Note: the PDK is modified. The flow below ran on IHP SG13G2 with a modified .lib file, in which the cells' delays, pin capacitances and power were randomly rescaled. The results are therefore not those of the original IHP SG13G2. The other PDK files (.lef, .gds, wire RC) are unchanged.

--- config.mk ---
export PLATFORM = ihp-sg13g2
export DESIGN_NAME = dram_port_arb
export DESIGN_NICKNAME = d
export VERILOG_FILES = /design/src/rtl/dram_pkg.sv /design/src/rtl/dram_refresh_timer.sv /design/src/rtl/dram_port_arb.sv
export SDC_FILE = /design/constraint.sdc
export NUM_CORES = 1
export LEC_CHECK = 0
export BUFFER_PORTS_ARGS = -buffer_cell sg13g2_buf_2
export CORE_AREA = 20 20 85 88
export DETAILED_ROUTE_END_ITERATION = 7
export DIE_AREA = 0 0 105 108
export GPL_TIMING_DRIVEN = 0
export HOLD_SLACK_MARGIN = 0.08
export LIB_FILES = /design/modified/sg13g2_stdcell_typ_1p20V_25C.lib
export PLACE_DENSITY = 0.78
export SYNTH_ARGS = -nofsm -noshare
export SYNTH_HDL_FRONTEND = slang
export SYNTH_HIERARCHICAL = 1
export SYNTH_SLANG_ARGS = --single-unit
--- constraint.sdc ---
create_clock -name CLK -period 1 [get_ports CLK]
set_input_delay 0.15 -clock CLK [delete_from_list [all_inputs] [get_ports CLK]]
set_output_delay 0.15 -clock CLK [all_outputs]
set_load 0.05 [all_outputs]
--- src/rtl/dram_pkg.sv ---
// Shared encodings for the DRAM port arbiter: sequencer select codes,
// arbiter states and default refresh interval.
package dram_pkg;

    localparam int unsigned REFRESH_CNT_DEF = 374;
    localparam int unsigned CNT_W_DEF       = 12;
    localparam int unsigned SEL_W           = 2;
    localparam int unsigned PEND_W          = 2;

    localparam logic [SEL_W-1:0] SEL_CPU = 2'b00;
    localparam logic [SEL_W-1:0] SEL_DMA = 2'b01;
    localparam logic [SEL_W-1:0] SEL_REF = 2'b10;

    localparam logic [1:0] DSACK_32   = 2'b11;
    localparam logic [1:0] DSACK_NONE = 2'b00;

    typedef enum logic [1:0] {
        ST_IDLE     = 2'd0,
        ST_BUSY     = 2'd1,
        ST_CPU_HOLD = 2'd2,
        ST_RECOVER  = 2'd3
    } arb_state_e;

endpackage

--- src/rtl/dram_refresh_timer.sv ---
// Free-running refresh interval counter with a saturating backlog of
// pending CAS-before-RAS refreshes and a sticky overflow flag.
module dram_refresh_timer
    import dram_pkg::*;
#(
    parameter int unsigned REFRESH_CNT = REFRESH_CNT_DEF,
    parameter int unsigned CNT_W       = CNT_W_DEF
) (
    input  logic              CLK,
    input  logic              nRST,
    input  logic              refresh_done,
    output logic [PEND_W-1:0] ref_pending,
    output logic              refresh_ovf
);

    logic [CNT_W-1:0]  cnt_q, cnt_d;
    logic [PEND_W-1:0] pend_q, pend_d;
    logic              ovf_q, ovf_d;
    logic              tick;

    always_comb begin
        tick   = (cnt_q == CNT_W'(REFRESH_CNT - 1));
        cnt_d  = tick ? '0 : cnt_q + CNT_W'(1);
        pend_d = pend_q;
        ovf_d  = ovf_q;
        // A tick and a completed refresh in the same cycle cancel out.
        if (tick && !refresh_done) begin
            if (pend_q == PEND_W'(3)) begin
                ovf_d = 1'b1;
            end else begin
                pend_d = pend_q + PEND_W'(1);
            end
        end else if (!tick && refresh_done && (pend_q != '0)) begin
            pend_d = pend_q - PEND_W'(1);
        end
    end

    always_ff @(posedge CLK or negedge nRST) begin
        if (!nRST) begin
            cnt_q  <= '0;
            pend_q <= '0;
            ovf_q  <= 1'b0;
        end else begin
            cnt_q  <= cnt_d;
            pend_q <= pend_d;
            ovf_q  <= ovf_d;
        end
    end

    assign ref_pending = pend_q;
    assign refresh_ovf = ovf_q;

endmodule

--- src/rtl/dram_port_arb.sv ---
// Shares the DRAM sequencer between 68030 bus cycles, the DMA port and
// refresh; owns requester priority and 68030 DSACK termination.
module dram_port_arb
    import dram_pkg::*;
#(
    parameter int unsigned REFRESH_CNT = REFRESH_CNT_DEF,
    parameter int unsigned CNT_W       = CNT_W_DEF
) (
    input  logic             CLK,
    input  logic             nRST,
    input  logic             nAS,
    input  logic             nRAMSEL,
    input  logic             RnW,
    input  logic             dma_req,
    input  logic             dma_wr,
    output logic             dma_ack,
    output logic             seq_start,
    output logic [SEL_W-1:0] seq_sel,
    output logic             seq_wr,
    input  logic             seq_done,
    output logic [1:0]       DSACK,
    output logic             refresh_ovf
);

    arb_state_e        state_q, state_d;
    logic              as_s1_q, as_s1_d, as_s2_q, as_s2_d;
    logic              sel_s1_q, sel_s1_d, sel_s2_q, sel_s2_d;
    logic              last_dma_q, last_dma_d;
    logic              dma_ack_q, dma_ack_d;
    logic              seq_start_q, seq_start_d;
    logic [SEL_W-1:0]  seq_sel_q, seq_sel_d;
    logic              seq_wr_q, seq_wr_d;
    logic [1:0]        dsack_q, dsack_d;
    logic [PEND_W-1:0] ref_pending;
    logic              cpu_req_c;
    logic              refresh_done_c;

    assign cpu_req_c      = as_s2_q & sel_s2_q;
    assign refresh_done_c = (state_q == ST_BUSY) && seq_done && (seq_sel_q == SEL_REF);

    dram_refresh_timer #(
        .REFRESH_CNT (REFRESH_CNT),
        .CNT_W       (CNT_W)
    ) u_refresh_timer (
        .CLK          (CLK),
        .nRST         (nRST),
        .refresh_done (refresh_done_c),
        .ref_pending  (ref_pending),
        .refresh_ovf  (refresh_ovf)
    );

    always_comb begin
        as_s1_d     = ~nAS;
        as_s2_d     = as_s1_q;
        sel_s1_d    = ~nRAMSEL;
        sel_s2_d    = sel_s1_q;
        state_d     = state_q;
        last_dma_d  = last_dma_q;
        dma_ack_d   = 1'b0;
        seq_start_d = 1'b0;
        seq_sel_d   = seq_sel_q;
        seq_wr_d    = seq_wr_q;
        dsack_d     = dsack_q;
        case (state_q)
            ST_IDLE: begin
                // Refresh first, then round-robin between CPU and DMA.
                if (ref_pending != '0) begin
                    seq_sel_d   = SEL_REF;
                    seq_wr_d    = 1'b0;
                    seq_start_d = 1'b1;
                    state_d     = ST_BUSY;
                end else if (cpu_req_c && (!dma_req || last_dma_q)) begin
                    seq_sel_d   = SEL_CPU;
                    seq_wr_d    = ~RnW;
                    seq_start_d = 1'b1;
                    last_dma_d  = 1'b0;
                    state_d     = ST_BUSY;
                end else if (dma_req) begin
                    seq_sel_d   = SEL_DMA;
                    seq_wr_d    = dma_wr;
                    seq_start_d = 1'b1;
                    last_dma_d  = 1'b1;
                    state_d     = ST_BUSY;
                end
            end
            ST_BUSY: begin
                if (seq_done) begin
                    if (seq_sel_q == SEL_REF) begin
                        state_d = ST_IDLE;
                    end else if (seq_sel_q == SEL_DMA) begin
                        dma_ack_d = 1'b1;
                        state_d   = ST_RECOVER;
                    end else if (as_s2_q) begin
                        dsack_d = DSACK_32;
                        state_d = ST_CPU_HOLD;
                    end else begin
                        // CPU abandoned the cycle: finish silently.
                        dsack_d = DSACK_NONE;
                        state_d = ST_RECOVER;
                    end
                end
            end
            ST_CPU_HOLD: begin
                if (!as_s2_q) begin
                    dsack_d = DSACK_NONE;
                    state_d = ST_RECOVER;
                end
            end
            ST_RECOVER: begin
                state_d = ST_IDLE;
            end
            default: begin
                state_d = ST_IDLE;
            end
        endcase
    end

    always_ff @(posedge CLK or negedge nRST) begin
        if (!nRST) begin
            state_q     <= ST_IDLE;
            as_s1_q     <= 1'b0;
            as_s2_q     <= 1'b0;
            sel_s1_q    <= 1'b0;
            sel_s2_q    <= 1'b0;
            last_dma_q  <= 1'b0;
            dma_ack_q   <= 1'b0;
            seq_start_q <= 1'b0;
            seq_sel_q   <= SEL_CPU;
            seq_wr_q    <= 1'b0;
            dsack_q     <= DSACK_NONE;
        end else begin
            state_q     <= state_d;
            as_s1_q     <= as_s1_d;
            as_s2_q     <= as_s2_d;
            sel_s1_q    <= sel_s1_d;
            sel_s2_q    <= sel_s2_d;
            last_dma_q  <= last_dma_d;
            dma_ack_q   <= dma_ack_d;
            seq_start_q <= seq_start_d;
            seq_sel_q   <= seq_sel_d;
            seq_wr_q    <= seq_wr_d;
            dsack_q     <= dsack_d;
        end
    end

    assign dma_ack   = dma_ack_q;
    assign seq_start = seq_start_q;
    assign seq_sel   = seq_sel_q;
    assign seq_wr    = seq_wr_q;
    assign DSACK     = dsack_q;

endmodule

--- ihp-sg13g2_excerpts/config.mk ---
# From ihp-sg13g2/config.mk (excerpt)
# A value set with ?= is a default, which the design's own settings replace.
export DONT_USE_CELLS += \
sg13g2_lgcp_1 \
sg13g2_sighold \
sg13g2_slgcp_1 \
sg13g2_dfrbp_2
export IO_PLACER_V ?= Metal2
export IO_PLACER_H ?= Metal3
export CORE_MARGIN ?= 17.5
export PLACE_DENSITY ?= 0.65
export MIN_ROUTING_LAYER    ?= Metal2
export MAX_ROUTING_LAYER    ?= Metal5
--- ihp-sg13g2_excerpts/tech.lef ---
# From ihp-sg13g2/lef/sg13g2_tech.lef (excerpt)
LAYER Metal2
  TYPE ROUTING ;
  DIRECTION VERTICAL ;
  PITCH 0.48 ;
  WIDTH 0.20 ;
END Metal2
LAYER Metal3
  TYPE ROUTING ;
  DIRECTION HORIZONTAL ;
  PITCH 0.42 ;
  WIDTH 0.20 ;
END Metal3
LAYER Metal4
  TYPE ROUTING ;
  DIRECTION VERTICAL ;
  PITCH 0.48 ;
  WIDTH 0.20 ;
END Metal4
LAYER Metal5
  TYPE ROUTING ;
  DIRECTION HORIZONTAL ;
  PITCH 0.42 ;
  WIDTH 0.20 ;
END Metal5
# From ihp-sg13g2/lef/sg13g2_stdcell.lef (excerpt)
SITE CoreSite
  CLASS CORE ;
  SIZE 0.48 BY 3.78 ;
END CoreSite
--- ihp-sg13g2_excerpts/setRC.tcl ---
# From ihp-sg13g2/setRC.tcl (excerpt)
# kohm/um and pF/um, for estimates until the routed wires are extracted.
set_layer_rc -layer Metal2 -resistance 2.53519E-03 -capacitance 1.69121E-04
set_layer_rc -layer Metal3 -resistance 1.54329E-03 -capacitance 1.82832E-04
set_layer_rc -layer Metal4 -resistance 6.31424E-04 -capacitance 1.66454E-04
set_layer_rc -layer Metal5 -resistance 6.84051E-04 -capacitance 8.57431E-05
set_wire_rc -signal -resistance 2.07259E-03 -capacitance 1.73072E-04
set_wire_rc -clock -resistance 2.48603E-03 -capacitance 1.44812E-04
--- ihp-sg13g2_excerpts/modified/cells.lib ---
/* modified .lib (not the original values) */
/* An excerpt, not the whole library; the values are the modified ones that the flow read. It holds,
   for a selection of cell families, the type with the most instances after synthesis of the first
   run. Some cells of the worst setup path after synthesis of the first run are included. Some of
   that path's arcs have their delay table, with only the index points near the path's slews and
   loads. Where several tables fit an arc's edges, the slowest sets its delay; tables that set no
   delay on this path are left out. The other tables are samples, cut to their first index points.
   Everything else is left out. */
/* /design/modified/sg13g2_stdcell_typ_1p20V_25C.lib (modified) */
library (sg13g2_stdcell_typ_1p20V_25C) {
  delay_model : table_lookup;
  capacitive_load_unit (1,pf);
  leakage_power_unit : "1pW";
  time_unit : "1ns";
  voltage_unit : "1V";
  nom_voltage : 1.2;
  power_lut_template (POWER_7x7ds1) {
    variable_1 : input_transition_time;
    variable_2 : total_output_net_capacitance;
  }
  lu_table_template (TIMING_DELAY_7x7ds1) {
    variable_1 : input_net_transition;
    variable_2 : total_output_net_capacitance;
  }
  power_lut_template (passive_POWER_7x1ds1) {
    variable_1 : input_transition_time;
  }
  cell (sg13g2_a21oi_1) {
    area : 9.072;
    cell_leakage_power : 97.3055;
    pin (Y) {
      direction : "output";
      function : "!((A1*A2)+B1)";
      max_capacitance : 0.3;
      timing () {
        related_pin : "A1";
        timing_sense : negative_unate;
        timing_type : combinational;
        cell_rise (TIMING_DELAY_7x7ds1) {
          index_1 ("0.0186, 0.0966");
          index_2 ("0.001, 0.0234, 0.039");
          values ( \
            "0.0384664, 0.146536, 0.220364", \
            "0.0595712, 0.173153, 0.247328" \
          );
        }
      }
    }
    pin (A1) {
      direction : "input";
      capacitance : 0.00277281;
    }
    pin (A2) {
      direction : "input";
      capacitance : 0.00280553;
    }
    pin (B1) {
      direction : "input";
      capacitance : 0.00264803;
    }
  }
  cell (sg13g2_and2_1) {
    area : 9.072;
    cell_leakage_power : 104.584;
    pin (X) {
      direction : "output";
      function : "(A*B)";
      max_capacitance : 0.3;
    }
    pin (A) {
      direction : "input";
      capacitance : 0.0021866;
    }
    pin (B) {
      direction : "input";
      capacitance : 0.00218106;
    }
  }
  cell (sg13g2_and2_2) {
    area : 10.8864;
    pin (X) {
      direction : "output";
      function : "(A*B)";
      max_capacitance : 0.6;
      timing () {
        related_pin : "B";
        timing_sense : positive_unate;
        timing_type : combinational;
        cell_rise (TIMING_DELAY_7x7ds1) {
          index_1 ("0.0186, 0.0966");
          index_2 ("0.001, 0.0468");
          values ( \
            "0.0682415, 0.129732", \
            "0.0947889, 0.156837" \
          );
        }
      }
    }
    pin (A) {
      direction : "input";
      capacitance : 0.00218323;
    }
    pin (B) {
      direction : "input";
      capacitance : 0.00219577;
    }
  }
  cell (sg13g2_and4_1) {
    area : 14.5152;
    pin (X) {
      direction : "output";
      function : "(A*B*C*D)";
      max_capacitance : 0.3;
      timing () {
        related_pin : "D";
        timing_sense : positive_unate;
        timing_type : combinational;
        cell_rise (TIMING_DELAY_7x7ds1) {
          index_1 ("0.0186, 0.0966, 0.174");
          index_2 ("0.001, 0.0234");
          values ( \
            "0.110339, 0.175787", \
            "0.132419, 0.19817", \
            "0.148636, 0.215213" \
          );
        }
      }
    }
    pin (A) {
      direction : "input";
      capacitance : 0.002038;
    }
    pin (B) {
      direction : "input";
      capacitance : 0.00214638;
    }
    pin (C) {
      direction : "input";
      capacitance : 0.00214242;
    }
    pin (D) {
      direction : "input";
      capacitance : 0.00214927;
    }
  }
  cell (sg13g2_and4_2) {
    area : 16.3296;
    pin (X) {
      direction : "output";
      function : "(A*B*C*D)";
      max_capacitance : 0.6;
      timing () {
        related_pin : "D";
        timing_sense : positive_unate;
        timing_type : combinational;
        cell_rise (TIMING_DELAY_7x7ds1) {
          index_1 ("0.0186, 0.0966");
          index_2 ("0.001, 0.0468");
          values ( \
            "0.132712, 0.210883", \
            "0.155314, 0.23378" \
          );
        }
      }
    }
    pin (A) {
      direction : "input";
      capacitance : 0.00204136;
    }
    pin (B) {
      direction : "input";
      capacitance : 0.00214362;
    }
    pin (C) {
      direction : "input";
      capacitance : 0.00214174;
    }
    pin (D) {
      direction : "input";
      capacitance : 0.00214751;
    }
  }
  cell (sg13g2_buf_2) {
    area : 9.072;
    cell_leakage_power : 179.73;
    pin (X) {
      direction : "output";
      function : "A";
      max_capacitance : 0.6;
      timing () {
        related_pin : "A";
        timing_sense : positive_unate;
        timing_type : combinational;
        cell_rise (TIMING_DELAY_7x7ds1) {
          index_1 ("0.0186, 0.0966");
          index_2 ("0.001, 0.0468");
          values ( \
            "0.0381264, 0.0858174", \
            "0.0635857, 0.112012" \
          );
        }
      }
    }
    pin (A) {
      direction : "input";
      capacitance : 0.00340504;
    }
  }
  cell (sg13g2_dfrbpq_1) {
    area : 48.9888;
    cell_leakage_power : 433.939;
    pin (Q) {
      direction : "output";
      function : "IQ";
      max_capacitance : 0.3;
      timing () {
        related_pin : "CLK";
        timing_sense : non_unate;
        timing_type : rising_edge;
        cell_rise (TIMING_DELAY_7x7ds1) {
          index_1 ("0.0186, 0.0966, 0.174");
          index_2 ("0.001, 0.0234");
          values ( \
            "0.0859716, 0.121856", \
            "0.106636, 0.142836", \
            "0.120754, 0.156888" \
          );
        }
      }
    }
    pin (CLK) {
      direction : "input";
      capacitance : 0.0034898;
      internal_power () {
        rise_power (passive_POWER_7x1ds1) {
          index_1 ("0.0186, 0.0966");
          values ( \
            "0.0185586, 0.0179096" \
          );
        }
      }
    }
    pin (D) {
      direction : "input";
      capacitance : 0.00178872;
    }
    pin (RESET_B) {
      direction : "input";
      capacitance : 0.00640919;
    }
    ff (IQ,IQN) {
      clear : "RESET_B'";
      clocked_on : "CLK";
      next_state : "D";
    }
  }
  cell (sg13g2_inv_1) {
    area : 5.4432;
    cell_leakage_power : 34.0217;
    pin (Y) {
      direction : "output";
      function : "!(A)";
      max_capacitance : 0.3;
      timing () {
        related_pin : "A";
        timing_sense : negative_unate;
        timing_type : combinational;
        cell_rise (TIMING_DELAY_7x7ds1) {
          index_1 ("0.0186, 0.0966");
          index_2 ("0.001, 0.0234, 0.039");
          values ( \
            "0.0158348, 0.0653706, 0.0986655", \
            "0.0306717, 0.0980818, 0.132703" \
          );
        }
      }
    }
    pin (A) {
      direction : "input";
      capacitance : 0.00249468;
    }
  }
  cell (sg13g2_mux2_1) {
    area : 18.144;
    cell_leakage_power : 142.877;
    pin (X) {
      direction : "output";
      function : "(!S*A0)+(S*A1)";
      max_capacitance : 0.3;
      timing () {
        related_pin : "A0";
        timing_sense : positive_unate;
        timing_type : combinational;
        cell_rise (TIMING_DELAY_7x7ds1) {
          index_1 ("0.0186, 0.0966, 0.174");
          index_2 ("0.001, 0.0234, 0.039");
          values ( \
            "0.0653205, 0.123709, 0.160411", \
            "0.0946831, 0.153347, 0.190128", \
            "0.114664, 0.174066, 0.210966" \
          );
        }
      }
    }
    pin (A0) {
      direction : "input";
      capacitance : 0.00336447;
    }
    pin (A1) {
      direction : "input";
      capacitance : 0.00349038;
    }
    pin (S) {
      direction : "input";
      capacitance : 0.00611088;
    }
  }
  cell (sg13g2_nand2_1) {
    area : 7.2576;
    cell_leakage_power : 47.9349;
    pin (Y) {
      direction : "output";
      function : "!(A*B)";
      max_capacitance : 0.3;
    }
    pin (A) {
      direction : "input";
      capacitance : 0.00268391;
    }
    pin (B) {
      direction : "input";
      capacitance : 0.00276965;
    }
  }
  cell (sg13g2_nand4_1) {
    area : 10.8864;
    pin (Y) {
      direction : "output";
      function : "!(A*B*C*D)";
      max_capacitance : 0.3;
      timing () {
        related_pin : "D";
        timing_sense : negative_unate;
        timing_type : combinational;
        cell_fall (TIMING_DELAY_7x7ds1) {
          index_1 ("0.0186, 0.0966, 0.174");
          index_2 ("0.001, 0.0234, 0.039");
          values ( \
            "0.0746607, 0.234801, 0.345095", \
            "0.0979146, 0.260987, 0.371606", \
            "0.11385, 0.282092, 0.393196" \
          );
        }
      }
    }
    pin (A) {
      direction : "input";
      capacitance : 0.00267006;
    }
    pin (B) {
      direction : "input";
      capacitance : 0.00279962;
    }
    pin (C) {
      direction : "input";
      capacitance : 0.00281704;
    }
    pin (D) {
      direction : "input";
      capacitance : 0.00278939;
    }
  }
  cell (sg13g2_nor2_1) {
    area : 7.2576;
    cell_leakage_power : 56.388;
    pin (Y) {
      direction : "output";
      function : "!(A+B)";
      max_capacitance : 0.3;
      timing () {
        related_pin : "A";
        timing_sense : negative_unate;
        timing_type : combinational;
        cell_rise (TIMING_DELAY_7x7ds1) {
          index_1 ("0.0186, 0.0966");
          index_2 ("0.001, 0.0234");
          values ( \
            "0.0285246, 0.117584", \
            "0.0446152, 0.138747" \
          );
        }
      }
      internal_power () {
        related_pin : "B";
        rise_power (POWER_7x7ds1) {
          index_1 ("0.0186, 0.0966");
          index_2 ("0.001, 0.0234");
          values ( \
            "0.0023832, 0.00282896", \
            "0.0022942, 0.00255872" \
          );
        }
      }
    }
    pin (A) {
      direction : "input";
      capacitance : 0.00319271;
    }
    pin (B) {
      direction : "input";
      capacitance : 0.00306501;
    }
  }
  cell (sg13g2_o21ai_1) {
    area : 9.072;
    cell_leakage_power : 101.312;
    pin (Y) {
      direction : "output";
      function : "!((A1+A2)*B1)";
      max_capacitance : 0.3;
      timing () {
        related_pin : "A1";
        timing_sense : negative_unate;
        timing_type : combinational;
        cell_rise (TIMING_DELAY_7x7ds1) {
          index_1 ("0.0186, 0.0966");
          index_2 ("0.001, 0.0234, 0.039");
          values ( \
            "0.0568153, 0.190083, 0.281336", \
            "0.0810461, 0.217627, 0.309121" \
          );
        }
      }
    }
    pin (A1) {
      direction : "input";
      capacitance : 0.00286582;
    }
    pin (A2) {
      direction : "input";
      capacitance : 0.00283951;
    }
    pin (B1) {
      direction : "input";
      capacitance : 0.00272819;
    }
  }
  cell (sg13g2_or4_1) {
    area : 14.5152;
    cell_leakage_power : 145.208;
    pin (X) {
      direction : "output";
      function : "(A+B+C+D)";
      max_capacitance : 0.3;
      timing () {
        related_pin : "A";
        timing_sense : positive_unate;
        timing_type : combinational;
        cell_rise (TIMING_DELAY_7x7ds1) {
          index_1 ("0.0186, 0.0966");
          index_2 ("0.001, 0.0234");
          values ( \
            "0.037828, 0.076827", \
            "0.0619528, 0.100866" \
          );
        }
      }
    }
    pin (A) {
      direction : "input";
      capacitance : 0.00251021;
    }
    pin (B) {
      direction : "input";
      capacitance : 0.00242224;
    }
    pin (C) {
      direction : "input";
      capacitance : 0.00239046;
    }
    pin (D) {
      direction : "input";
      capacitance : 0.00231082;
    }
  }
  cell (sg13g2_xnor2_1) {
    area : 14.5152;
    cell_leakage_power : 144.128;
    pin (Y) {
      direction : "output";
      function : "!(A^B)";
      max_capacitance : 0.3;
      timing () {
        related_pin : "B";
        timing_sense : positive_unate;
        timing_type : combinational;
        when : "A";
        cell_fall (TIMING_DELAY_7x7ds1) {
          index_1 ("0.0186, 0.0966");
          index_2 ("0.001, 0.0234");
          values ( \
            "0.0539549, 0.122393", \
            "0.0779685, 0.148216" \
          );
        }
      }
      internal_power () {
        related_pin : "B";
        rise_power (POWER_7x7ds1) {
          index_1 ("0.0186, 0.0966");
          index_2 ("0.001, 0.0234, 0.039");
          values ( \
            "0.0129661, 0.0129122, 0.012618", \
            "0.0124165, 0.0126734, 0.012611" \
          );
        }
      }
    }
    pin (A) {
      direction : "input";
      capacitance : 0.00640884;
    }
    pin (B) {
      direction : "input";
      capacitance : 0.00580067;
    }
  }
}
# results with the modified .lib
### Yosys cells after proc, flatten, opt, wreduce, memory -nomap -nowiden

Index checks and enable logic that the tools add are counted.
Widths: inputs -> output; s select.

| operators by class | value |
|---|---|
| bitwise logic cells | 5 |
| add/subtract/negate cells | 3 |
| multiplexer cells | 34 |
| equal/unequal tests | 13 |
| reduce and logical (&&, ||, !) cells | 22 |

Operators by type and width:

| cell | number |
|---|---|
| $mux 2 | 16 |
| $mux 1 | 15 |
| $add 12x1->12 const B | 1 |
| $eq 12x9->1 const B | 1 |
| $mux 12 | 1 |
| $ne 2x2->1 const B | 5 |
| $eq 2x2->1 const B | 4 |
| $pmux 2 s4 | 1 |
| $reduce_bool 2->1 | 4 |
| $logic_and 1x1->1 | 6 |
| $reduce_and 2->1 | 3 |
| $reduce_and 3->1 | 2 |
| $reduce_and 5->1 | 1 |
| $eq 2x1->1 const B | 2 |
| $ne 4x3->1 const B | 1 |
| $not 1->1 | 4 |
| $pmux 2 s2 | 1 |
| $logic_not 1->1 | 3 |
| $reduce_bool 3->1 | 1 |
| $add 2x1->2 const B | 1 |
| $logic_not 2->1 | 1 |
| $sub 2x1->2 const B | 1 |
| $and 1x1->1 | 1 |
| $logic_or 1x1->1 | 1 |

| storage, ports and cells | value |
|---|---|
| bits in registers | 29 |

### Depth between registers and ports, before layout

Gate-level depths: netlist of the first run.

| logic depth | value |
|---|---|
| depth in word-level cells | 7 |
| mapped depth | 6 |

### Cells and area by module

The synthesis of the first run kept the hierarchy.

Modules (own cells, without submodules):

| module | cells an instance | seq. area each (µm²) | times used | area an instance (µm²) |
|---|---|---|---|---|
| dram_refresh_timer | 66 | 734.8 | 1 | 1250.1 |
| dram_port_arb | 53 | 636.9 | 1 | 1010.6 |

### Worst setup path after synthesis of the first run

Ideal clock, no wire load.

| path | value |
|---|---|
| path kind | register -> register |
| from | register u_refresh_timer.cnt_q[0] |
| to | register u_refresh_timer.cnt_q[11] |
| clock period less this slack | 0.769 ns |
| library setup time | 0.066 ns |
| required time | 0.934 ns |
| stages on the path, launching flop included | 6 |
| setup slack | 0.231 ns |
| arrival time | 0.704 ns |
| path through | dfrbpq_1 -> and4_1 -> and2_2 -> and4_2 -> nand4_1 -> xnor2_1 |

| on the way | value |
|---|---|
| word-level cells in the longest chain between the ends | 2 |

RTL lines:

| element | RTL line | RTL |
|---|---|---|
| from (decl) | dram_refresh_timer.sv:16 | `logic [CNT_W-1:0] cnt_q, cnt_d;` |
| from (signal assigned) | dram_refresh_timer.sv:44 | `cnt_q <= cnt_d;` |
| $add 12x1->12 / $eq 12x9->1 (equally long branches) | dram_refresh_timer.sv:23, dram_refresh_timer.sv:22 |  |
| $mux 12 * | dram_refresh_timer.sv:23 | `cnt_d = tick ? '0 : cnt_q + CNT_W'(1);` |
| via u_refresh_timer.cnt_d[11] | dram_refresh_timer.sv:16 |  |

The timed path passes the listed nets; every way through them passes the cells marked *.
A chain may end at the register's enable or synchronous reset.

### Worst setup path after layout of the first run

Same ends and word-level chain as after synthesis.

### Use of the excerpt's cells after synthesis of the first run

Cells by type:

| library cell | number | total area (µm²) |
|---|---|---|
| dfrbpq_1 | 28 | 1371.7 |
| nor2_1 | 12 | 87.1 |
| inv_1 | 11 | 59.9 |
| xnor2_1 | 9 | 130.6 |
| a21oi_1 | 8 | 72.6 |
| nand2_1 | 8 | 58.1 |
| o21ai_1 | 5 | 45.4 |
| and2_1 | 3 | 27.2 |
| mux2_1 | 1 | 18.1 |
| and4_2 | 1 | 16.3 |
| and4_1 | 1 | 14.5 |
| or4_1 | 1 | 14.5 |
| and2_2 | 1 | 10.9 |
| nand4_1 | 1 | 10.9 |
| buf_2 | 1 | 9.1 |
| types not in the excerpt (13) | 28 | 313.9 |
| total | 119 | 2260.7 |

### Slew, load and delay along the worst setup path after synthesis of the first run

Ideal clock, no wire load.

| launch | value |
|---|---|
| path kind | register -> register |
| clock arrival at the launching flip-flop | 0.0000 ns |

Arcs:

| library cell | pins | transitions | input transition (ns) | fanout | load (pF) | arc delay (ns) | output arrival (ns) |
|---|---|---|---|---|---|---|---|
| dfrbpq_1 | CLK to Q | rise to rise | 0.0000 | 6 | 0.0192 | 0.1102 | 0.1102 |
| and4_1 | D to X | rise to rise | 0.0480 | 2 | 0.0081 | 0.1393 | 0.2496 |
| and2_2 | B to X | rise to rise | 0.0460 | 4 | 0.0138 | 0.0948 | 0.3444 |
| and4_2 | D to X | rise to rise | 0.0370 | 4 | 0.0145 | 0.1611 | 0.5055 |
| nand4_1 | D to Y | rise to fall | 0.0509 | 1 | 0.0058 | 0.1187 | 0.6242 |
| xnor2_1 | B to Y | fall to fall | 0.0932 | 1 | 0.0018 | 0.0794 | 0.7036 |

| end of the path | value |
|---|---|
| arrival time | 0.7036 ns |
| required time | 0.9342 ns |
| setup slack | 0.2305 ns |

# results with the modified .lib
==> results_dict.tcl, run 1 <==
set metrics [dict create \
    status "complete, no violations" \
    cts_buffers 5 \
    p_leak_nw 85.5 \
    die_x_um 105 \
    drt_wl_total_um 3130 \
    ios 16 \
    track_usage 0.0414 \
    period_minus_slack_ns 0.831 \
    drt_iter0_markers 22 \
    fin_cells 146 \
    grt_setup_unrepaired "false" \
    maxSlewViolCount 0 \
    arrival_ns 0.91 \
    cts_resized 0 \
    max_freq_mhz 1200 \
    ant_nets 0 \
    critPathKind "flop to flop" \
    vias 880 \
    nNetsFinal 156 \
    period_share 0.831 \
    gp_congestion 0.472 \
    dr.pass1.iters 4 \
    root_buffer "buf_2" \
    tightest_slew_ns 0.182 \
    syn_area_um2 2260 \
    max-cap-violations 0 \
    worst-path-buf-inv 0 \
    ys.flop_type "dfrbpq_1" \
    ir_drop_mv 13.1 \
    place_hpwl_um 2340 \
    grt_pass1_vias 894 \
    drc_errors 0 \
    num_antenna_cells 0 \
    fin_skew_ns 0.00519 \
    clock_latency_ns 0.14 \
    cp_max_fo 6 \
    p_per_area_nw_per_um2 1700 \
    synth_cell_types 28 \
    worstHoldPathType "flop to flop" \
    cts_buffer_depth 2 \
    layout-drive-gt1-share 0.164 \
    clk_pin_slew_ns 0.06 \
    synth_commonest_cells "dfrbpq_1 (28), nor2_1 (12), inv_1 (11)" \
    synth-seq-area-share 0.607 \
    reg2reg_from "u_refresh_timer/cnt_q[0]" \
    ys_seq_elements 28 \
    synth_top_area_share 0.607 \
    path_cells "and4_1 > and2_2 > and4_2 > nand4_1 > xnor2_1" \
    core_area_um2 4160 \
    cp_top_family "simple AND/OR/NAND/NOR gates" \
    portBuffers 15 \
    syn_inst 119 \
    grt_max_degree 9 \
    grt_pass1_wl_um 5310 \
    cts_htree_levels 2 \
    rows 17 \
    setup_viol 0 \
    avgSynthCellArea_um2 19.0 \
    drv_fanout 0 \
    dp.cells 139 \
    syn-num-nets 127 \
    slowest_delay_ns 0.17 \
    hold_viol_final 0 \
    gr-total-overflow 0 \
    crit_path_top_delay_cell "and4_2" \
    tapCellCount 0 \
    start_kind "flop" \
    max-slew-margin-rel 0.927 \
    antenna_found_initial 0 \
    floorplan.initialDensity 0.543 \
    cts_tree "built" \
    die_area_um2 11300 \
    avgRoutedWirePerCell_um 21.4 \
    area_delta_synth_final_pct 11.1 \
    die_y_um 108 \
    clock-sinks 28 \
    setup.worst_path.start "u_refresh_timer/cnt_q[0]" \
    post_drt_via_cell_ratio 6.03 \
    synth_area_leaders "dfrbpq_1 (61%), xnor2_1 (5.8%), nor2_1 (3.9%), a21o_1 (3.4%), a21oi_1 (3.2%)" \
    holdWs_ns 0.110 \
    yosysMostFrequentCell "dfrbpq_1" \
    critPathRequiredTime_ns 1.08 \
    finalSetupTns_ns 0 \
    synth_largest_area_cell "dfrbpq_1" \
    endpoint_kind "flop" \
    worstHoldStart "as_s1_q" \
    yosysWarnings 4 \
]
==> layer usage <==
metal	wire length, um	up-vias	share of wire	track usage
Metal4	55	0	0.018	0.000416
Metal1	-	471	-	-
Metal5	0	-	0	0
Metal2	1690	399	0.54	0.106
Metal3	1380	10	0.44	0.0638
==> registers in the layout (all words and copies together), names as in the netlist, 2 cells and up <==
register	count
u_refresh_timer/cnt_q	12
seq_sel	2
state_q	2
u_refresh_timer/ref_pending	2
==> report_power, final <==
part           internal [W]  switching, W  total, W
Sequential          0.00293     0.0000916   0.00302
Clock              0.000205      0.000250  0.000455
Combinational      0.000400      0.000396  0.000796
Total               0.00353      0.000737   0.00427
==> metrics by stage <==
step	setup slack, ns	utilization	instance area, um2	power, W
2_1_floorplan	0.231	-	2260	0.00358
3_3_place_gp	0.172	0.576	2400	0.00382
3_5_place_dp	0.170	0.584	2430	0.00385
4_1_cts	0.160	0.603	2510	0.00429
5_1_grt	0.125	0.603	2510	0.00438
6_report	0.169	0.603	2510	0.00427
==> worst register-to-register path: stages (launching register included) <==
cell and delay, ns:
dfrbpq_1 0.14, and4_1 0.15, and2_2 0.10, and4_2 0.17, nand4_1 0.13, xnor2_1 0.09
==> path summary, 6_finish.rpt <==
check / slack, ns / cells after the start / end
worst max register to register: 0.17 / 5 / u_refresh_timer/cnt_q[11]
worst min-delay path: 0.11 / 0 / as_s2_q
min in group asynchronous: 0.25 / 2 / DSACK[0]
worst min register to register: 0.11 / 0 / as_s2_q
max in group asynchronous: 0.52 / 3 / u_refresh_timer/cnt_q[3]
worst max-delay path: 0.17 / 5 / u_refresh_timer/cnt_q[11]
==> final cells by class <==
type,count,area [um2]
Multi-Input combinational cell,78,813
Buffer,2,16.3
Inverter,11,59.9
Sequential cell,28,1370
Clock buffer,5,45.4
Fill cell,223,1650
Timing Repair Buffer,22,205
==> repair_timing <==
item                      CTS  global route
hold endpoints to repair    2             0
setup buffers               0             0
hold buffers                2             0
==> cell families (layout without fill, tap and decap cells) <==
family	count (synthesis)	count (layout)	share of synthesized area
mux	1	1	0.00803
compound gates	22	22	0.104
xor+xnor	11	11	0.0706
simple gates	44	44	0.177
buf+inv	13	40	0.0337
flops	28	28	0.607
==> placed cells by master (no fill, tap or decap), types with 2 or more instances in the layout <==
| master | n |
|---|---|
| a221oi_1 | 2 |
| a21o_1 | 6 |
| o21ai_1 | 5 |
| and2_1 | 3 |
| buf_2 | 21 |
| nor2_1 | 12 |
| xor2_1 | 2 |
| nand2_1 | 8 |
| xnor2_1 | 9 |
| buf_1 | 6 |
| nand2b_1 | 6 |
| dfrbpq_1 | 28 |
| a21oi_1 | 8 |
| nand3_1 | 2 |
| inv_1 | 11 |
| nor4_1 | 2 |
| nand3b_1 | 2 |
| dlygate4sd3_1 | 2 |
(Power assumes the default switching activity.)
==> run 2, diff against run 1 <==
Settings changed: ABC_AREA set to 1, CORE_AREA 20 20 85 88 to 20 20 88 91, DIE_AREA 0 0 105 108 to 0 0 108 111, PLACE_DENSITY 0.78 to 0.77.
Clock period 1 ns to 0.8 ns, I/O delays scaled along.
# results with the modified .lib
==> run 2 against run 1 <==
Worst setup slack lost 0.11 ns. Synthesized cell count grew 36%. Sequential power grew 29%. Cell area grew 10%. Critical path depth grew 2. Combinational power grew 63%. Fmax grew 12%. Flip-flop and latch count is the same. Power grew 35%. Largest cell class unchanged.
==> results_dict.tcl, run 2 <==
set metrics [dict create \
    area_delta_synth_final_pct 10.9 \
    tapCellCount 0 \
    gr-total-overflow 0 \
    ir_drop_mv 13.0 \
    synth-seq-area-share 0.550 \
    multi_input_area_um2 916 \
    track_usage 0.0457 \
    gp_congestion 0.507 \
    critPathRequiredTime_ns 0.89 \
    dr.pass1.iters 4 \
    ys_seq_elements 28 \
    drv_fanout 0 \
    portBuffers 15 \
    cts_buffer_depth 2 \
    drc_errors 0 \
    avgSynthCellArea_um2 15.4 \
    reg2reg_from "u_refresh_timer/cnt_q[0]" \
    synth_cell_types 22 \
    root_buffer "buf_2" \
    metal3_length_um 1530 \
    worstHoldStart "sel_s1_q" \
    place_hpwl_um 2900 \
    period_share 0.930 \
    die_area_um2 12000 \
    cp_max_fo 4 \
    cts_buffers 5 \
    post-place-ws_ns 0.0573 \
    grt_setup_unrepaired "false" \
    setup.worst_path.start "u_refresh_timer/cnt_q[0]" \
    wl_metal2_um 2060 \
    synth_top_area_share 0.550 \
    period_minus_slack_ns 0.744 \
    yosysMostFrequentCell "nor2_1" \
    grt_pass1_wl_um 6160 \
    regMostFlops "u_refresh_timer/cnt_q" \
    cts_tree "built" \
    ant_nets 0 \
    fillers 251 \
    num_antenna_cells 0 \
    rows 18 \
    clk_pin_slew_ns 0.06 \
    avgRoutedWirePerCell_um 19.2 \
    syn_inst 162 \
    yosysWarnings 4 \
    clock_latency_ns 0.14 \
    syn_area_um2 2490 \
    drt_iter0_markers 61 \
    fin_skew_ns 0.00555 \
    start_kind "flop" \
    max_freq_mhz 1340 \
    status "complete, no violations" \
    antenna_found_initial 0 \
    synth_largest_area_cell "dfrbpq_1" \
    cts_htree_levels 2 \
    p_leak_nw 94.6 \
    ys.flop_type "dfrbpq_1" \
    synth_area_leaders "dfrbpq_1 (55%), nor2_1 (10%), inv_1 (6.3%), nor3_1 (5.5%), nand2_2 (2.6%)" \
    nNetsFinal 201 \
    grt_max_degree 9 \
    vias 1072 \
    hold_viol_final 0 \
    largest_register_ffs 12 \
    floorplan.initialDensity 0.541 \
    die_y_um 111 \
    setup_viol 0 \
    arrival_ns 0.83 \
    mostFrequentLayoutCells "nor2_1 (34), inv_1 (29), dfrbpq_1 (26)" \
    p_per_area_nw_per_um2 2080 \
    synth_commonest_cells "nor2_1 (35), inv_1 (29), dfrbpq_1 (28)" \
    max-cap-violations 0 \
    critPathKind "flop to flop" \
    grt_pass1_vias 1085 \
    post_drt_via_cell_ratio 5.61 \
    worstHoldPathType "flop to flop" \
    clock-sinks 28 \
    ios 16 \
    endpoint_kind "flop" \
    seqCellArea_um2 1380 \
    timing.final.ws_setup_ns 0.0556 \
    layout-drive-gt1-share 0.225 \
    finalSetupTns_ns 0 \
    metal4_length_um 85 \
    maxSlewViolCount 0 \
    tightest_slew_ns 0.202 \
    drt_wl_total_um 3680 \
    max-slew-margin-rel 0.920 \
    final_common_cell "nor2_1" \
    syn-num-nets 170 \
    core_area_um2 4600 \
    die_x_um 108 \
]
[run 2: changes by cell type after synthesis, moves of 5 or more]
cell	previous run	this run
nor2_1	12	35
inv_1	11	29
nor3_1	1	15
a21o_1	6	0
nand2_2	0	6
nand2b_1	6	0
xnor2_1	9	4
[run 2: cells by family after synthesis]
logic type | count (synthesis) | synth area share
compound gates | 11 | 0.0407
buf+inv | 35 | 0.0837
flops | 28 | 0.550
xor+xnor | 4 | 0.0233
simple gates | 84 | 0.302
[run 2: worst paths after layout]
check | to | slack (ns) | depth (start not counted)
worst max-delay path | u_refresh_timer/cnt_q[11] | 0.06 | 7
worst min-delay path | sel_s2_q | 0.11 | 0
worst max register to register | u_refresh_timer/cnt_q[11] | 0.06 | 7
worst min register to register | sel_s2_q | 0.11 | 0
max in group asynchronous | DSACK[0] | 0.26 | 4
min in group asynchronous | u_refresh_timer/ref_pending[1] | 0.16 | 2
[run 2: worst max-delay path: stages (launching register included)]
cell and delay [ns]:
dfrbpq_1 0.13, nand2_2 0.06, nor4_2 0.14, nand2_2 0.09, nor3_2 0.10, nand2_2 0.08, nor3_2 0.06, nor2_1 0.02
[run 2: area by class of cell]
cell class	instances	area share
inverter	34	0.0728
timing repair buffer	24	0.0794
sequential	28	0.497
buffer	1	0.00262
clock buffer	5	0.0164
multi-input combinational	99	0.331
[run 2: power breakdown]
part           internal (W)  switching [W]
logic              0.000558       0.000747
clock network      0.000256       0.000307
registers           0.00374       0.000148
total               0.00456        0.00120
[run 2: per-layer routing]
metal / share of wire / vias up / track usage
Metal5: 0 / - / 0
Metal2: 0.56 / 461 / 0.125
Metal3: 0.42 / 23 / 0.0668
Metal4: 0.023 / 0 / 0
Metal1: - / 588 / -
[run 2: what timing repair did]
item | 4_1_cts | 5_1_grt
endpoints found under the setup margin | 0 | 3
resized for setup | 0 | 3
setup buffers | 0 | 2
hold buffers | 2 | 0
hold endpoints to repair | 2 | 0
[run 2: metrics by stage]
step                 util  std cells  hold slack [ns]  cell area [um2]  power, W
finish              0.600        191            0.109             2770   0.00576
global placement    0.571        177            0.100             2630   0.00514
CTS                 0.596        189            0.109             2740   0.00575
floorplan               -        162            0.100             2490   0.00481
global route        0.600        191            0.112             2770   0.00598
detailed placement  0.579        182            0.101             2670   0.00521
==> run 3, diff against run 2 <==
Settings changed: CELL_PAD_IN_SITES_DETAIL_PLACEMENT set to 0, CELL_PAD_IN_SITES_GLOBAL_PLACEMENT set to 1, CORE_AREA 20 20 88 91 to 20 20 96 99, DIE_AREA 0 0 108 111 to 0 0 116 119, MAX_ROUTING_LAYER set to Metal4, PLACE_DENSITY 0.77 to not set, PLACE_DENSITY_LB_ADDON set to 0.1.
# results with the modified .lib
==> run 3 against run 2 <==
Sequential share of layout area shrank 0.26 points. Via count shrank 7.0%. Cell area grew 0.26%. Hold slack lost 0.0029 ns. Flip-flop and latch count is the same. First-iteration DRC count shrank 46%. Global-route usage grew 0.90 points. Core utilization shrank 12 points. Die area grew 15%.
==> results_dict.tcl, run 3 (synthesized netlist as in run 2, its figures left out) <==
set metrics [dict create \
    root_buffer "buf_4" \
    fillers 342 \
    p_leak_nw 146 \
    drt_wl_total_um 3580 \
    avgRoutedWirePerCell_um 18.9 \
    nNetsFinal 199 \
    cts_tree "built" \
    tapCellCount 0 \
    wl_metal2_um 1960 \
    seqCellArea_um2 1370 \
    period_minus_slack_ns 0.741 \
    num_antenna_cells 0 \
    vias 997 \
    fin_cells 189 \
    comb_power_share 0.214 \
    area_delta_synth_final_pct 11.2 \
    dr.pass1.iters 4 \
    layout-drive-gt1-share 0.217 \
    period_share 0.926 \
    floorplan.initialDensity 0.435 \
    rrSetupSlack_ns 0.06 \
    metal3_length_um 1590 \
    antenna_found_initial 0 \
    track_usage 0.0548 \
    gr-total-overflow 0 \
    mostFrequentLayoutCells "nor2_1 (35), inv_1 (29), dfrbpq_1 (28)" \
    cts_htree_levels 2 \
    critPathKind "flop to flop" \
    max_freq_mhz 1350 \
    regMostFlops "u_refresh_timer/cnt_q" \
    hold_viol_final 0 \
    ant_nets 0 \
    internal-power_w 0.00477 \
    multi_input_area_um2 913 \
    seqPwrFrac 0.653 \
    gp_congestion 0.613 \
    utilization 0.484 \
    max-slew-margin-rel 0.917 \
    ios 16 \
    post_drt_via_cell_ratio 5.28 \
    timing.final.ws_setup_ns 0.0594 \
    grt_pass1_wl_um 5880 \
    worstHoldPathType "flop to flop" \
    maxSlewViolCount 0 \
    place_hpwl_um 2770 \
    clock_latency_ns 0.14 \
    grt_max_degree 9 \
    cp_max_fo 5 \
    portBuffers 15 \
    drc_errors 0 \
    hold-path-endpoint "as_s2_q" \
    highest_layer "Metal4" \
    switching_share 0.200 \
    max-cap-violations 0 \
    p_per_area_nw_per_um2 2150 \
    fin_skew_ns 0.00407 \
    r2r_end "u_refresh_timer/cnt_q[11]" \
    tightest_slew_ns 0.208 \
    status "complete, no violations" \
    largest_register_ffs 12 \
    critPathRequiredTime_ns 0.87 \
    power.switching_w 0.00119 \
    reg2reg_from "u_refresh_timer/cnt_q[0]" \
    core_area_um2 5730 \
    final_common_cell "nor2_1" \
    hold_depth 0 \
    drt_iter0_markers 33 \
    die_x_um 116 \
    rows 20 \
    cts_buffers 5 \
    die_area_um2 13800 \
    cts_buffer_depth 2 \
    ir_drop_mv 10.8 \
    die_y_um 119 \
    dp.cells 181 \
    worstHoldStart "as_s1_q" \
    setup_viol 0 \
    rr_worst_depth 8 \
    clockPowerShare 0.133 \
    endpoint_kind "flop" \
    metal4_length_um 22 \
    clock-sinks 28 \
    drv_fanout 0 \
    grt_pass1_vias 1018 \
    start_kind "flop" \
    post-place-ws_ns 0.0591 \
    arrival_ns 0.81 \
    clk_pin_slew_ns 0.04 \
]
run 3: how the worst max path moves through the flow:
stage	startpoint	end	slack (ns)	cells after the start
finish	u_refresh_timer/cnt_q[0]	u_refresh_timer/cnt_q[11]	0.06	8
global route	u_refresh_timer/cnt_q[0]	u_refresh_timer/cnt_q[11]	-0.0003	8
CTS	u_refresh_timer/cnt_q[5]	u_refresh_timer/ref_pending[0]	0.04	6
detailed placement	u_refresh_timer/cnt_q[0]	u_refresh_timer/cnt_q[11]	0.06	7
global placement	u_refresh_timer/cnt_q[0]	u_refresh_timer/cnt_q[10]	0.07	6
floorplan	u_refresh_timer/cnt_q[0]	u_refresh_timer/cnt_q[10]	0.17	6
run 3: final cells by class:
type	instances	share of cell area
Clock buffer	5	0.0262
Sequential cell	28	0.495
Timing Repair Buffer	22	0.0746
Buffer	1	0.00262
Inverter	34	0.0726
Multi-Input combinational cell	99	0.329
run 3: power groups by stage:
| stage | combinational (W) | clock, W | sequential [W] |
|---|---|---|---|
| floorplan | 0.000733 | 0 | 0.00408 |
| global placement | 0.00126 | 0 | 0.00391 |
| detailed placement | 0.00128 | 0 | 0.00392 |
| CTS | 0.00129 | 0.000811 | 0.00389 |
| global route | 0.00141 | 0.000869 | 0.00390 |
| finish | 0.00127 | 0.000794 | 0.00389 |
run 3: what timing repair did:
| item | 4_1_cts | 5_1_grt |
|---|---|---|
| hold buffers | 2 | 0 |
| gates resized for setup | 0 | 0 |
| hold endpoints to repair | 2 | 0 |
| setup endpoints to repair | 0 | 2 |
| setup buffers | 0 | 1 |
run 3: metrics by stage:
| step | power (W) | instance area [um2] | setup TNS, ns | hold slack (ns) |
|---|---|---|---|---|
| 2_1_floorplan | 0.00481 | 2490 | 0 | 0.100 |
| 3_3_place_gp | 0.00517 | 2630 | 0 | 0.101 |
| 3_5_place_dp | 0.00519 | 2660 | 0 | 0.101 |
| 4_1_cts | 0.00599 | 2760 | 0 | 0.106 |
| 5_1_grt | 0.00619 | 2770 | -0.000273 | 0.108 |
| 6_report | 0.00595 | 2770 | 0 | 0.106 |
run 3: routing by layer:
metal | GRT usage | vias up
Metal5 | - | -
Metal4 | 0 | 0
Metal3 | 0.0634 | 4
Metal2 | 0.0976 | 413
Metal1 | - | 580
run 3: worst max-delay path, stage by stage, from the launching register on:
cell and delay [ns]:
dfrbpq_1 0.12, nand2_2 0.07, nor4_2 0.10, buf_2 0.08, nand2_2 0.06, nor3_2 0.09
nand2_2 0.07, nor3_2 0.05, nor2_1 0.03
